`src/rtl/alu32_sliced_reg_if.sv`:
```
// Operand/control and registered-result bundle for the sliced ALU stage.
// The master drives operands; the slave (ALU) returns the registered result and flags.
interface alu32_sliced_reg_if #(
  parameter int unsigned WIDTH = 32
);
  logic             in_valid;
  logic [WIDTH-1:0] a;
  logic [WIDTH-1:0] b;
  logic [2:0]       ctrl;
  logic [WIDTH-1:0] result;
  logic             zero;
  logic             overflow;
  logic             carry_out;
  logic [WIDTH-1:0] carry_vec;
  logic             out_valid;

  modport master (
    output in_valid, a, b, ctrl,
    input  result, zero, overflow, carry_out, carry_vec, out_valid
  );

  modport slave (
    input  in_valid, a, b, ctrl,
    output result, zero, overflow, carry_out, carry_vec, out_valid
  );
endinterface

```
`src/rtl/alu32_sliced_reg.sv`:
```
// Registered MIPS-style ALU: WIDTH ripple-carry 1-bit slices, an SLT result mux,
// and a single register stage for result, flags and valid.
module alu32_sliced_reg #(
  parameter int unsigned WIDTH = 32
) (
  input  logic                clk,
  input  logic                rst,
  alu32_sliced_reg_if.slave   bus
);

  localparam logic [2:0] OP_ADD  = 3'b000;
  localparam logic [2:0] OP_SUB  = 3'b001;
  localparam logic [2:0] OP_XOR  = 3'b010;
  localparam logic [2:0] OP_SLT  = 3'b011;
  localparam logic [2:0] OP_AND  = 3'b100;
  localparam logic [2:0] OP_NAND = 3'b101;
  localparam logic [2:0] OP_NOR  = 3'b110;

  logic             binv_c;
  logic             arith_c;
  logic             carry_c;
  logic [1:0]       slice_c;
  logic [WIDTH-1:0] slice_res_c;
  logic [WIDTH-1:0] chain_c;
  logic             ovf_c;
  logic             less_c;
  logic [WIDTH-1:0] final_c;

  // One ALU slice: returns {carry_out, result_bit}.
  function automatic logic [1:0] slice_f(input logic ai, input logic bi,
                                         input logic binv, input logic ci,
                                         input logic [2:0] op);
    logic bb;
    logic r;
    bb = bi ^ binv;
    case (op)
      OP_XOR:  r = ai ^ bi;
      OP_AND:  r = ai & bi;
      OP_NAND: r = ~(ai & bi);
      OP_NOR:  r = ~(ai | bi);
      OP_ADD, OP_SUB, OP_SLT: r = ai ^ bb ^ ci;
      default: r = ai | bi;
    endcase
    return {(ai & bb) | (ci & (ai ^ bb)), r};
  endfunction

  // Ripple the carry through the slices; the raw chain is masked later for logic ops.
  always_comb begin
    binv_c      = (bus.ctrl == OP_SUB) || (bus.ctrl == OP_SLT);
    arith_c     = (bus.ctrl == OP_ADD) || binv_c;
    carry_c     = ~bus.ctrl[2] & bus.ctrl[0];
    slice_c     = 2'b00;
    slice_res_c = '0;
    chain_c     = '0;
    for (int unsigned i = 0; i < WIDTH; i++) begin
      slice_c        = slice_f(bus.a[i], bus.b[i], binv_c, carry_c, bus.ctrl);
      slice_res_c[i] = slice_c[0];
      chain_c[i]     = slice_c[1];
      carry_c        = slice_c[1];
    end
  end

  // Signed less-than stays correct on overflow by folding the overflow into the sign bit.
  always_comb begin
    ovf_c   = chain_c[WIDTH-1] ^ chain_c[WIDTH-2];
    less_c  = slice_res_c[WIDTH-1] ^ ovf_c;
    final_c = (bus.ctrl == OP_SLT) ? WIDTH'(less_c) : slice_res_c;
  end

  always_ff @(posedge clk) begin
    if (rst) begin
      bus.result    <= '0;
      bus.zero      <= 1'b1;
      bus.overflow  <= 1'b0;
      bus.carry_out <= 1'b0;
      bus.carry_vec <= '0;
      bus.out_valid <= 1'b0;
    end else begin
      bus.out_valid <= bus.in_valid;
      if (bus.in_valid) begin
        bus.result    <= final_c;
        bus.zero      <= (final_c == '0);
        bus.overflow  <= arith_c & ovf_c;
        bus.carry_out <= arith_c & chain_c[WIDTH-1];
        bus.carry_vec <= arith_c ? chain_c : '0;
      end
    end
  end

endmodule

```
`src/flat_wrapper.sv`:
```
// flat-port wrapper written by rule: the top's interface ports become plain ports
module alu32_sliced_reg_flat 
#(
  parameter int unsigned WIDTH = 32
)
  (clk, rst, bus_in_valid, bus_a, bus_b, bus_ctrl, bus_result, bus_zero, bus_overflow, bus_carry_out, bus_carry_vec, bus_out_valid);
  alu32_sliced_reg_if #(.WIDTH(WIDTH)) bus_i ();
  input  logic clk;
  input  logic rst;
  input wire logic [$bits(bus_i.in_valid)-1:0] bus_in_valid;
  input wire logic [$bits(bus_i.a)-1:0] bus_a;
  input wire logic [$bits(bus_i.b)-1:0] bus_b;
  input wire logic [$bits(bus_i.ctrl)-1:0] bus_ctrl;
  output wire logic [$bits(bus_i.result)-1:0] bus_result;
  output wire logic [$bits(bus_i.zero)-1:0] bus_zero;
  output wire logic [$bits(bus_i.overflow)-1:0] bus_overflow;
  output wire logic [$bits(bus_i.carry_out)-1:0] bus_carry_out;
  output wire logic [$bits(bus_i.carry_vec)-1:0] bus_carry_vec;
  output wire logic [$bits(bus_i.out_valid)-1:0] bus_out_valid;
  assign bus_i.in_valid = bus_in_valid;
  assign bus_i.a = bus_a;
  assign bus_i.b = bus_b;
  assign bus_i.ctrl = bus_ctrl;
  assign bus_result = bus_i.result;
  assign bus_zero = bus_i.zero;
  assign bus_overflow = bus_i.overflow;
  assign bus_carry_out = bus_i.carry_out;
  assign bus_carry_vec = bus_i.carry_vec;
  assign bus_out_valid = bus_i.out_valid;
  alu32_sliced_reg #(.WIDTH(WIDTH)) u_core (.clk(clk), .rst(rst), .bus(bus_i));
endmodule
```
`config.mk`:
```
export PLATFORM = asap7
export DESIGN_NAME = alu32_sliced_reg_flat
export DESIGN_NICKNAME = d
export VERILOG_FILES = /design/src/rtl/alu32_sliced_reg_if.sv /design/src/rtl/alu32_sliced_reg.sv /design/src/flat_wrapper.sv
export SDC_FILE = /design/constraint.sdc
export NUM_CORES = 1
export LEC_CHECK = 0
export ABC_AREA = 0
export BUFFER_PORTS_ARGS = -buffer_cell BUFx4_ASAP7_75t_R
export CAP_MARGIN = 20
export CORE_MARGIN = 0.5
export CORE_UTILIZATION = 62
export CORNER = TC
export CTS_CLUSTER_SIZE = 14
export DETAILED_ROUTE_END_ITERATION = 6
export HOLD_SLACK_MARGIN = 10.0
export PLACE_DENSITY = 0.94
export SYNTH_ARGS = -nofsm -noshare
export SYNTH_HDL_FRONTEND = slang
export SYNTH_SLANG_ARGS = --single-unit
```
`constraint.sdc`:
```
# times in ps, capacitances in fF
create_clock -name clk -period 3580 [get_ports clk]
set_clock_uncertainty 15 [all_clocks]
set_input_delay 716 -clock clk [delete_from_list [all_inputs] [get_ports clk]]
set_output_delay 716 -clock clk [all_outputs]
set_load 1 [all_outputs]
```
==> results of run 1 <==
-- report_power, final --
group	internal [µW]	leakage [µW]	total [µW]	switching, µW
logic	16.5	0.0680	32.3	15.7
clock network	13.7	0.00346	22.4	8.71
registers	23.9	0.0150	24.4	0.449
-- cell families (layout without fill, tap and decap cells) --
group	after synthesis	in the layout	share of synthesized area, %
buffers and inverters	171	273	10.92
and+or+nand+nor	184	184	18.26
AOI/OAI and AO/OA	214	214	28.29
DFF	67	67	21.80
xor gates and xnor gates	76	76	13.60
adders and majority gates	32	32	7.127
-- placed cells by master (no fill, tap or decap), types with 5 or more instances in the layout --
cell type             synthesis  final
OAI21x1_ASAP7_75t_R          21     21
DFFHQNx1_ASAP7_75t_R         67     67
OA211x2_ASAP7_75t_R          48     48
NAND2x1_ASAP7_75t_R          36     36
INVx1_ASAP7_75t_R           116    115
FAx1_ASAP7_75t_R             30     30
AND3x1_ASAP7_75t_R            7      7
AO32x1_ASAP7_75t_R           24     24
OR3x1_ASAP7_75t_R            18     18
AO21x1_ASAP7_75t_R           38     38
XNOR2x2_ASAP7_75t_R          63     63
AO22x1_ASAP7_75t_R           45     45
AND2x2_ASAP7_75t_R           59     59
OA21x2_ASAP7_75t_R           12     12
OAI22x1_ASAP7_75t_R          11     11
NOR2x1_ASAP7_75t_R           39     39
XOR2x2_ASAP7_75t_R           13     13
BUFx4_ASAP7_75t_R             0    146
AO221x1_ASAP7_75t_R           5      5
OR2x2_ASAP7_75t_R            15     15
-- registers in the layout, summed over array words and instances (netlist names) --
register              flops
u_core.bus.out_valid      1
u_core.bus.result        32
u_core.bus.zero           1
u_core.bus.carry_vec     32
u_core.bus.overflow       1
-- worst reg2reg max path, delay by kind of cell (launching register included) --
family          cells  stage delay, ps
flops               1              51
compound gates      1              27
buf+inv             1              18
simple gates        1              20
-- per-layer routing --
layer	track usage (%)	vias to the layer above	share of wire, %	wire (µm)
M1	-	2638	-	-
M2	34.27	3785	33	662
M3	30.49	712	49	996
M4	3.638	109	14	292
M5	4.052	0	3.7	74
M6	0	0	0	0
M7	0	-	0	0
-- worst min path at each step --
stage	startpoint	to	slack (ps)	cells after the start
2_1_floorplan	u_core.bus.result[12]	u_core.bus.result[12]	42	1
3_3_place_gp	u_core.bus.result[12]	u_core.bus.result[12]	45	1
3_5_place_dp	u_core.bus.result[4]	u_core.bus.result[4]	46	1
4_1_cts	u_core.bus.result[4]	u_core.bus.result[4]	47	1
5_1_grt	u_core.bus.result[12]	u_core.bus.result[12]	50	1
6_report	u_core.bus.result[25]	u_core.bus.result[25]	46	1
-- through the flow --
stage / hold slack, ps / utilization (%) / instance area [µm²] / cells
global route: 49.91 / 73.58 / 104.3 / 934
finish: 46.31 / 73.58 / 104.3 / 934
CTS: 46.83 / 73.58 / 104.3 / 934
detailed placement: 46.33 / 71.81 / 101.8 / 918
global placement: 45.37 / 71.81 / 101.8 / 918
floorplan: 41.69 / - / 89.61 / 744
-- final cells by class --
cell class / instances / area share [%]
Sequential cell: 67 / 18.73
Inverter: 117 / 4.962
Timing Repair Buffer: 140 / 13.65
Clock buffer: 16 / 2.404
Tap cell: 88 / 2.460
Multi-Input combinational cell: 506 / 57.79
==> results.sh, run 1 <==
export IMPL_pre_cts_ws_ps=1105
export IMPL_filler_cell_count=644
export IMPL_cts_hold_buffers_added=0
export IMPL_crit_reg2reg_launch="u_core.bus.carry_vec[0]"
export IMPL_drive_gt1_share_pct=44.21
export IMPL_synthMostInstantiatedCell="INVx1_ASAP7_75t_R"
export IMPL_dieArea_um2=169.6
export IMPL_regToRegSetupSlack_ps=3440
export IMPL_hpwl_mm=1.491
export IMPL_post_cts_setup_buffer_count=0
export IMPL_clkSinkCount=67
export IMPL_clockBufferDepth=2
export IMPL_initial_util_pct=63.20
export IMPL_grt_usage_pct=14.95
export IMPL_io_buffer_count=137
export IMPL_synth_fp_nets=844
export IMPL_leakagePower_uw=0.08649
export IMPL_register_to_register_path_depth=3
export IMPL_wl_per_cell_um=2.169
export IMPL_rr_endpoint="u_core.bus.carry_vec[0]"
export IMPL_tns_ps=0
export IMPL_routed_wl_mm=2.026
export IMPL_power_density_nw_per_um2=757.7
export IMPL_maximum_number_of_pins_on_one_net_before_global_route_repair=63
export IMPL_synth_cell_area_um2=89.61
export IMPL_report_final_slew_viol_count=0
export IMPL_tritoncts="built"
export IMPL_synth_top_flop_cell="DFFHQNx1_ASAP7_75t_R"
export IMPL_drt_pass1_iterations=4
export IMPL_core_area_um2=141.8
export IMPL_rsz0062_at_grt="no"
export IMPL_cp_required_ps=3615
export IMPL_clkTransAtPathRegs_ps=22
export IMPL_timing_critical_path_to_type="flop"
export IMPL_global_route_wire_length_before_repair_mm=3.188
export IMPL_post_route_antenna_net_violation_count=0
export IMPL_layout_min_cycle_time_ps=2423
export IMPL_die_x_um=13.02
export IMPL_worst_setup_path_endpoint="u_core.bus.zero"
export IMPL_worstMarginPinSlew_ps=208.5
export IMPL_setup_violations=0
export IMPL_post_synthesis_sequential_area_ratio_pct=21.80
export IMPL_root_buffer="BUFx4_ASAP7_75t_R"
export IMPL_antenna_cells_inserted=0
export IMPL_crit_path_max_incr_delay_ps=73
export IMPL_most_frequent_cells_after_synthesis="INVx1_ASAP7_75t_R (116), DFFHQNx1_ASAP7_75t_R (67), XNOR2x2_ASAP7_75t_R (63)"
export IMPL_critical_path_slowest_cell="BUFx3_ASAP7_75t_R"
export IMPL_dieHeight_um=13.02
export IMPL_timing_max_cap_violations=0
export IMPL_postLayoutSetupSlackWorst_ps=1157
export IMPL_netlist_top_cells_area="DFFHQNx1_ASAP7_75t_R (22%), XNOR2x2_ASAP7_75t_R (11%), FAx1_ASAP7_75t_R (6.8%)"
export IMPL_cp_launch_type="input pin"
export IMPL_multi_input_comb_area_um2=60.29
export IMPL_synthDistinctLibCells=36
export IMPL_fin_crit_sh_pct=67.68
export IMPL_htree_levels=3
export IMPL_postCtsResizedCells=0
export IMPL_worstPathArrival_ps=2458
export IMPL_cp_num_cells=70
export IMPL_syn_mean_instance_area_um2=0.1204
export IMPL_path_max_fanout=43
export IMPL_report_power_total_uw=79.04
export IMPL_hold_path_class="reg -> reg"
export IMPL_max_freq_mhz=412.7
export IMPL_cp_startpoint="bus_ctrl[2]"
export IMPL_synth_cells=744
export IMPL_rows=44
export IMPL_yosys_warnings=1
export IMPL_sequential_cell_area_um2=19.54
export IMPL_number_of_synthesized_register_bits=67
export IMPL_io_pins=138
export IMPL_grt_overflow_total=0
export IMPL_grt_pass1_vias=6671
export IMPL_drc_errors=0
export IMPL_synth_top_cell_area_share_pct=21.80
export IMPL_tritoncts_buffers=9
export IMPL_gpl_final_weighted_congestion=0.5675
export IMPL_clk_latency_ps=63
export IMPL_nets_final=941
export IMPL_path_class="in -> reg"
export IMPL_synth_largest_area_cell="DFFHQNx1_ASAP7_75t_R"
export IMPL_route_detailed_vias_per_inst=7.756
export IMPL_drtIter0Drc=214
export IMPL_final_hold_viol_count=0
export IMPL_area_growth_syn_to_layout_pct=16.42
export IMPL_ir_drop_mv=0.2974
export IMPL_timing_max_slew_rel_slack_pct=34.83
export IMPL_dr_total_vias=7244
export IMPL_run_status="finished clean"
export IMPL_synthArstFlopShare_pct=0
export IMPL_crit_family="buffers and inverters"
export IMPL_critical_path_buf_inv_count=33
(Power assumes the default switching activity.)
==> inputs of run 2 (changes only) <==
--- a/config.mk
+++ b/config.mk
@@ -9,12 +9,12 @@
 export BUFFER_PORTS_ARGS = -buffer_cell BUFx4_ASAP7_75t_R
 export CAP_MARGIN = 20
 export CORE_MARGIN = 0.5
-export CORE_UTILIZATION = 62
+export CORE_UTILIZATION = 57
 export CORNER = TC
 export CTS_CLUSTER_SIZE = 14
 export DETAILED_ROUTE_END_ITERATION = 6
 export HOLD_SLACK_MARGIN = 10.0
-export PLACE_DENSITY = 0.94
+export PLACE_DENSITY = 0.88
 export SYNTH_ARGS = -nofsm -noshare
 export SYNTH_HDL_FRONTEND = slang
 export SYNTH_SLANG_ARGS = --single-unit
==> constraint.sdc (replaced) <==
# times in ps, capacitances in fF
create_clock -name clk -period 2340 [get_ports clk]
set_clock_uncertainty 15 [all_clocks]
set_input_delay 468 -clock clk [delete_from_list [all_inputs] [get_ports clk]]
set_output_delay 468 -clock clk [all_outputs]
set_load 1 [all_outputs]
==> run 2 against run 1 <==
Critical path depth is the same. Final cell count increased by 0.21%. Clock power decreased by 4%. Largest power group unchanged. Highest routed layer unchanged. Clock-buffer cell count down 4. Via count decreased by 2.4%. Global-route usage decreased by 1.9 points.
==> results.sh, run 2 (synthesis gave the netlist of run 1 again) <==
export IMPL_die_x_um=13.54
export IMPL_postCtsResizedCells=0
export IMPL_finish_instance_area_um2=103.4
export IMPL_detailed_place_area_um2=102.0
export IMPL_tritoncts="built"
export IMPL_final_cell_mix="BUFx4_ASAP7_75t_R (146), INVx1_ASAP7_75t_R (115), DFFHQNx1_ASAP7_75t_R (67)"
export IMPL_drt_pass1_iterations=4
export IMPL_report_power_total_uw=107.6
export IMPL_core_area_um2=154.9
export IMPL_hpwl_mm=1.420
export IMPL_post_route_antenna_net_violation_count=0
export IMPL_timing_max_cap_violations=0
export IMPL_leading_cell_type_in_the_layout_fill_and_taps_excluded="BUFx4_ASAP7_75t_R"
export IMPL_routed_wl_mm=1.922
export IMPL_switching_part_of_the_total_pct=33.85
export IMPL_leakagePower_uw=0.08473
export IMPL_internal_power_uw=71.11
export IMPL_instances_no_fill=936
export IMPL_critical_path_slowest_cell="BUFx6f_ASAP7_75t_R"
export IMPL_route_detailed_vias_per_inst=7.554
export IMPL_run_status="finished clean"
export IMPL_fin_crit_sh_pct=91.31
export IMPL_pwr_share_seq_pct=34.6
export IMPL_clockBufferDepth=2
export IMPL_placedCellCount=922
export IMPL_dieHeight_um=13.54
export IMPL_nets_final=941
export IMPL_grt_overflow_total=0
export IMPL_final_hold_viol_count=0
export IMPL_worstMarginPinSlew_ps=181.8
export IMPL_wl_per_cell_um=2.053
export IMPL_clk_latency_ps=63
export IMPL_grt_usage_pct=13.04
export IMPL_timing_max_slew_rel_slack_pct=43.20
export IMPL_finalHoldWorstSlack_ps=46.94
export IMPL_cp_required_ps=2375
export IMPL_timing_critical_path_to_type="flop"
export IMPL_clkSinkCount=67
export IMPL_crit_path_max_incr_delay_ps=49
export IMPL_io_buffer_count=137
export IMPL_power_density_nw_per_um2=1041
export IMPL_drc_errors=0
export IMPL_cp_launch_type="input pin"
export IMPL_io_pins=138
export IMPL_clkTransAtPathRegs_ps=20
export IMPL_path_class="in -> reg"
export IMPL_crit_family="buffers and inverters"
export IMPL_sequential_cell_area_um2=19.54
export IMPL_comb_power_share_pct=45.4
export IMPL_multi_input_comb_area_um2=60.29
export IMPL_cts_hold_buffers_added=0
export IMPL_rows=46
export IMPL_post_cts_setup_buffer_count=0
export IMPL_antenna_cells_inserted=0
export IMPL_drtIter0Drc=213
export IMPL_worstPathArrival_ps=2172
export IMPL_filler_cell_count=814
export IMPL_hold_path_class="reg -> reg"
export IMPL_largest_registers="u_core.bus.carry_vec: 32 flops, u_core.bus.result: 32 flops"
export IMPL_dr_total_vias=7071
export IMPL_tritoncts_buffers=9
export IMPL_area_growth_syn_to_layout_pct=15.34
export IMPL_tns_ps=0
export IMPL_path_max_fanout=43
export IMPL_critical_path_buf_inv_count=33
export IMPL_max_freq_mhz=468.0
export IMPL_grt_pass1_vias=6183
export IMPL_root_buffer="BUFx4_ASAP7_75t_R"
export IMPL_clkPwrFrac_pct=20.0
export IMPL_maximum_number_of_pins_on_one_net_before_global_route_repair=63
export IMPL_ir_drop_mv=0.2906
export IMPL_initial_util_pct=57.84
export IMPL_drive_gt1_share_pct=44.08
export IMPL_gpl_final_weighted_congestion=0.5553
export IMPL_layout_min_cycle_time_ps=2137
export IMPL_global_route_wire_length_before_repair_mm=3.021
export IMPL_htree_levels=3
export IMPL_setup_violations=0
export IMPL_report_final_slew_viol_count=0
export IMPL_rsz0062_at_grt="no"
export IMPL_dieArea_um2=183.3
export IMPL_p_sw_uw=36.43
## run 2: cell count changes in the layout (fill, tap and decap cells not counted)
cell                previous run  this run
BUFx24_ASAP7_75t_R             2         0
BUFx10_ASAP7_75t_R             2         0
INVx3_ASAP7_75t_R              0         2
BUFx3_ASAP7_75t_R              3         2
BUFx6f_ASAP7_75t_R             0         1
## run 2: final cells by class
class,count,area share [%]
Clock inverter,2,0.1411
Sequential cell,67,18.90
Inverter,117,5.008
Timing Repair Buffer,140,13.84
Tap cell,92,2.596
Multi-Input combinational cell,506,58.33
Clock buffer,12,1.185
## run 2: metal layers
layer | part of all wire (%) | GRT usage, % | routed length [µm] | vias to the layer above
M1 | - | - | - | 2636
M2 | 37 | 32.52 | 713 | 3760
M3 | 45 | 23.66 | 868 | 575
M4 | 13 | 3.956 | 259 | 100
M5 | 4.2 | 3.873 | 80 | 0
M6 | 0 | 0 | 0 | 0
M7 | 0 | 0 | 0 | -
## run 2: per-stage QoR
| stage | utilization (%) | setup slack [ps] |
|---|---|---|
| 2_1_floorplan | - | 259.9 |
| 6_report | 66.71 | 203.4 |
| 3_5_place_dp | 65.83 | 151.7 |
| 4_1_cts | 66.71 | 217.2 |
| 5_1_grt | 66.71 | 116.7 |
| 3_3_place_gp | 65.83 | 177.5 |
## run 2: power by group through the flow
| stage | Sequential (µW) | Combinational (µW) | Clock, µW |
|---|---|---|---|
| after floorplan | 38.6 | 36.9 | 0 |
| after global placement | 38.6 | 48.2 | 0 |
| after detailed placement | 38.6 | 48.6 | 0 |
| after CTS | 37.3 | 48.7 | 21.6 |
| after global routing | 37.4 | 50.9 | 22.9 |
| final | 37.3 | 48.8 | 21.5 |
## run 2: worst reg2reg max path, stage delays in order, from the launching register on
cell and delay [ps]:
DFFHQNx1_ASAP7_75t_R 51, INVx1_ASAP7_75t_R 16, AO22x1_ASAP7_75t_R 27, AND2x2_ASAP7_75t_R 21
## run 2: path summary, 6_finish.rpt
| path | slack, ps | endpoint | cells past startpoint | from |
|---|---|---|---|---|
| max | 203 | u_core.bus.zero | 70 | bus_ctrl[2] |
| min | 47 | u_core.bus.result[25] | 1 | u_core.bus.result[25] |
| max reg2reg | 2202 | u_core.bus.carry_vec[4] | 3 | u_core.bus.carry_vec[4] |
| min reg2reg | 47 | u_core.bus.result[25] | 1 | u_core.bus.result[25] |
==> inputs of run 3 (changes only) <==
--- a/config.mk
+++ b/config.mk
@@ -8,6 +8,7 @@
 export ABC_AREA = 0
 export BUFFER_PORTS_ARGS = -buffer_cell BUFx4_ASAP7_75t_R
 export CAP_MARGIN = 20
+export CORE_ASPECT_RATIO = 0.75
 export CORE_MARGIN = 0.5
 export CORE_UTILIZATION = 57
 export CORNER = TC
==> run 3 against run 2 <==
Maximum frequency barely moved. Die area rose by 0.14%. Via count fell by 0.16%. Critical path depth did not move. Final cell count fell by 0.96%. Combinational power barely moved. Power rose by 7.6%. Critical endpoint unchanged.
==> results.sh, run 3 (synthesis gave the netlist of run 1 again) <==
export IMPL_run_status="finished clean"
export IMPL_dieHeight_um=11.86
export IMPL_initial_util_pct=57.55
export IMPL_dieArea_um2=183.5
export IMPL_hpwl_mm=1.445
export IMPL_htree_levels=3
export IMPL_critical_path_slowest_cell="INVx4_ASAP7_75t_R"
export IMPL_core_area_um2=155.7
export IMPL_io_buffer_count=137
export IMPL_routed_wl_mm=1.954
export IMPL_filler_cell_count=798
export IMPL_final_cell_mix="BUFx4_ASAP7_75t_R (146), INVx1_ASAP7_75t_R (116), DFFHQNx1_ASAP7_75t_R (67)"
export IMPL_post_cts_setup_buffer_count=0
export IMPL_timing_critical_path_to_type="flop"
export IMPL_area_growth_syn_to_layout_pct=15.88
export IMPL_final_hold_viol_count=0
export IMPL_post_route_antenna_net_violation_count=0
export IMPL_grt_m3_usage_pct=22.98
export IMPL_tritoncts="built"
export IMPL_clkTransAtPathRegs_ps=24
export IMPL_drc_errors=0
export IMPL_leading_cell_type_in_the_layout_fill_and_taps_excluded="BUFx4_ASAP7_75t_R"
export IMPL_setup_violations=0
export IMPL_power_density_nw_per_um2=1115
export IMPL_path_max_fanout=43
export IMPL_hold_path_class="reg -> reg"
export IMPL_nets_final=942
export IMPL_grt_overflow_total=0
export IMPL_wl_per_cell_um=2.108
export IMPL_dr_total_vias=7060
export IMPL_worstPathArrival_ps=2175
export IMPL_drt_pass1_iterations=4
export IMPL_global_route_wire_length_before_repair_mm=3.055
export IMPL_gpl_final_weighted_congestion=0.5790
export IMPL_grt_m4_usage_pct=5.488
export IMPL_finish_instance_area_um2=103.8
export IMPL_timing_max_slew_rel_slack_pct=44.92
export IMPL_fin_crit_sh_pct=91.28
export IMPL_sequential_cell_area_um2=19.54
export IMPL_worst_setup_path_endpoint="u_core.bus.zero"
export IMPL_die_x_um=15.48
export IMPL_leakagePower_uw=0.08607
export IMPL_route_detailed_vias_per_inst=7.616
export IMPL_path_class="in -> reg"
export IMPL_timing_max_cap_violations=0
export IMPL_placedCellCount=911
export IMPL_largest_registers="u_core.bus.carry_vec: 32 flops, u_core.bus.result: 32 flops"
export IMPL_tritoncts_buffers=9
export IMPL_regToRegSetupSlack_ps=2200
export IMPL_root_buffer="BUFx4_ASAP7_75t_R"
export IMPL_m2_usage_pct=33.39
export IMPL_maximum_number_of_pins_on_one_net_before_global_route_repair=53
export IMPL_grt_usage_pct=13.17
export IMPL_cts_hold_buffers_added=0
export IMPL_busiest_layer="M2"
export IMPL_tns_ps=0
export IMPL_cp_required_ps=2379
export IMPL_max_freq_mhz=468.2
export IMPL_clkSinkCount=67
export IMPL_register_to_register_path_depth=3
export IMPL_instances_no_fill=927
export IMPL_drive_gt1_share_pct=44.16
export IMPL_rsz0062_at_grt="no"
export IMPL_worstMarginPinSlew_ps=176.3
export IMPL_rr_endpoint="u_core.bus.zero"
export IMPL_detailed_place_area_um2=101.7
export IMPL_crit_reg2reg_launch="u_core.bus.zero"
export IMPL_ir_drop_mv=0.5145
export IMPL_clockBufferDepth=2
export IMPL_crit_path_max_incr_delay_ps=52
export IMPL_layout_min_cycle_time_ps=2136
export IMPL_cp_launch_type="input pin"
export IMPL_drtIter0Drc=191
export IMPL_clk_latency_ps=65
export IMPL_postCtsResizedCells=0
export IMPL_grt_pass1_vias=6166
export IMPL_report_final_slew_viol_count=0
export IMPL_io_pins=138
export IMPL_rows=40
export IMPL_antenna_cells_inserted=0
export IMPL_multi_input_comb_area_um2=60.29
export IMPL_cp_startpoint="bus_ctrl[2]"
==> run 3: cell types whose count changed in the layout (fill, tap and decap cells not counted), sizes merged <==
cell and change:
BUF +2, INV +1
==> run 3: per-layer routing <==
layer	routed length (µm)	share of wire, %
M2	747	38
M3	852	44
M4	295	15
M5	59	3.0
M6	0	0
M7	0	0
==> run 3: critical path: cells and delay by family <==
kind                       cells  cell delay (ps)
adders and majority gates     30              738
and+or+nand+nor                2               79
AOI/OAI and AO/OA              5              121
buffers and inverters         33              745
==> run 3: final cells by class <==
cell class	count	area share [%]
Multi-Input combinational cell	506	58.06
Tap cell	80	2.247
Clock buffer	13	1.769
Inverter	117	4.971
Clock inverter	3	0.2808
Timing Repair Buffer	141	13.86
Sequential cell	67	18.81
==> run 3: through the flow <==
stage | util, % | total power [µW] | hold WS, ps | worst slack [ps]
after global placement | 65.32 | 87.04 | 45.94 | 175.2
after detailed placement | 65.32 | 87.39 | 45.57 | 142.6
after global routing | 66.69 | 119.4 | 46.75 | 109.5
after floorplan | - | 75.42 | 41.69 | 259.9
final | 66.69 | 115.8 | 46.75 | 204.1
after CTS | 66.69 | 116.0 | 45.92 | 210.5
==> run 3: power by group <==
part           total, µW  internal, µW  switching, µW  leakage (µW)
logic               49.1          25.3           23.7        0.0682
registers           37.3          36.6          0.681        0.0150
clock network       29.4          15.9           13.6       0.00283
==> run 3: worst min-delay path by stage <==
| stage | from | end | slack (ps) | cells after the start |
|---|---|---|---|---|
| 5_1_grt | u_core.bus.result[12] | u_core.bus.result[12] | 47 | 1 |
| 3_5_place_dp | u_core.bus.result[12] | u_core.bus.result[12] | 46 | 1 |
| 6_report | u_core.bus.result[12] | u_core.bus.result[12] | 47 | 1 |
| 3_3_place_gp | u_core.bus.result[24] | u_core.bus.result[24] | 46 | 1 |
| 4_1_cts | u_core.bus.result[12] | u_core.bus.result[12] | 46 | 1 |
| 2_1_floorplan | u_core.bus.result[12] | u_core.bus.result[12] | 42 | 1 |
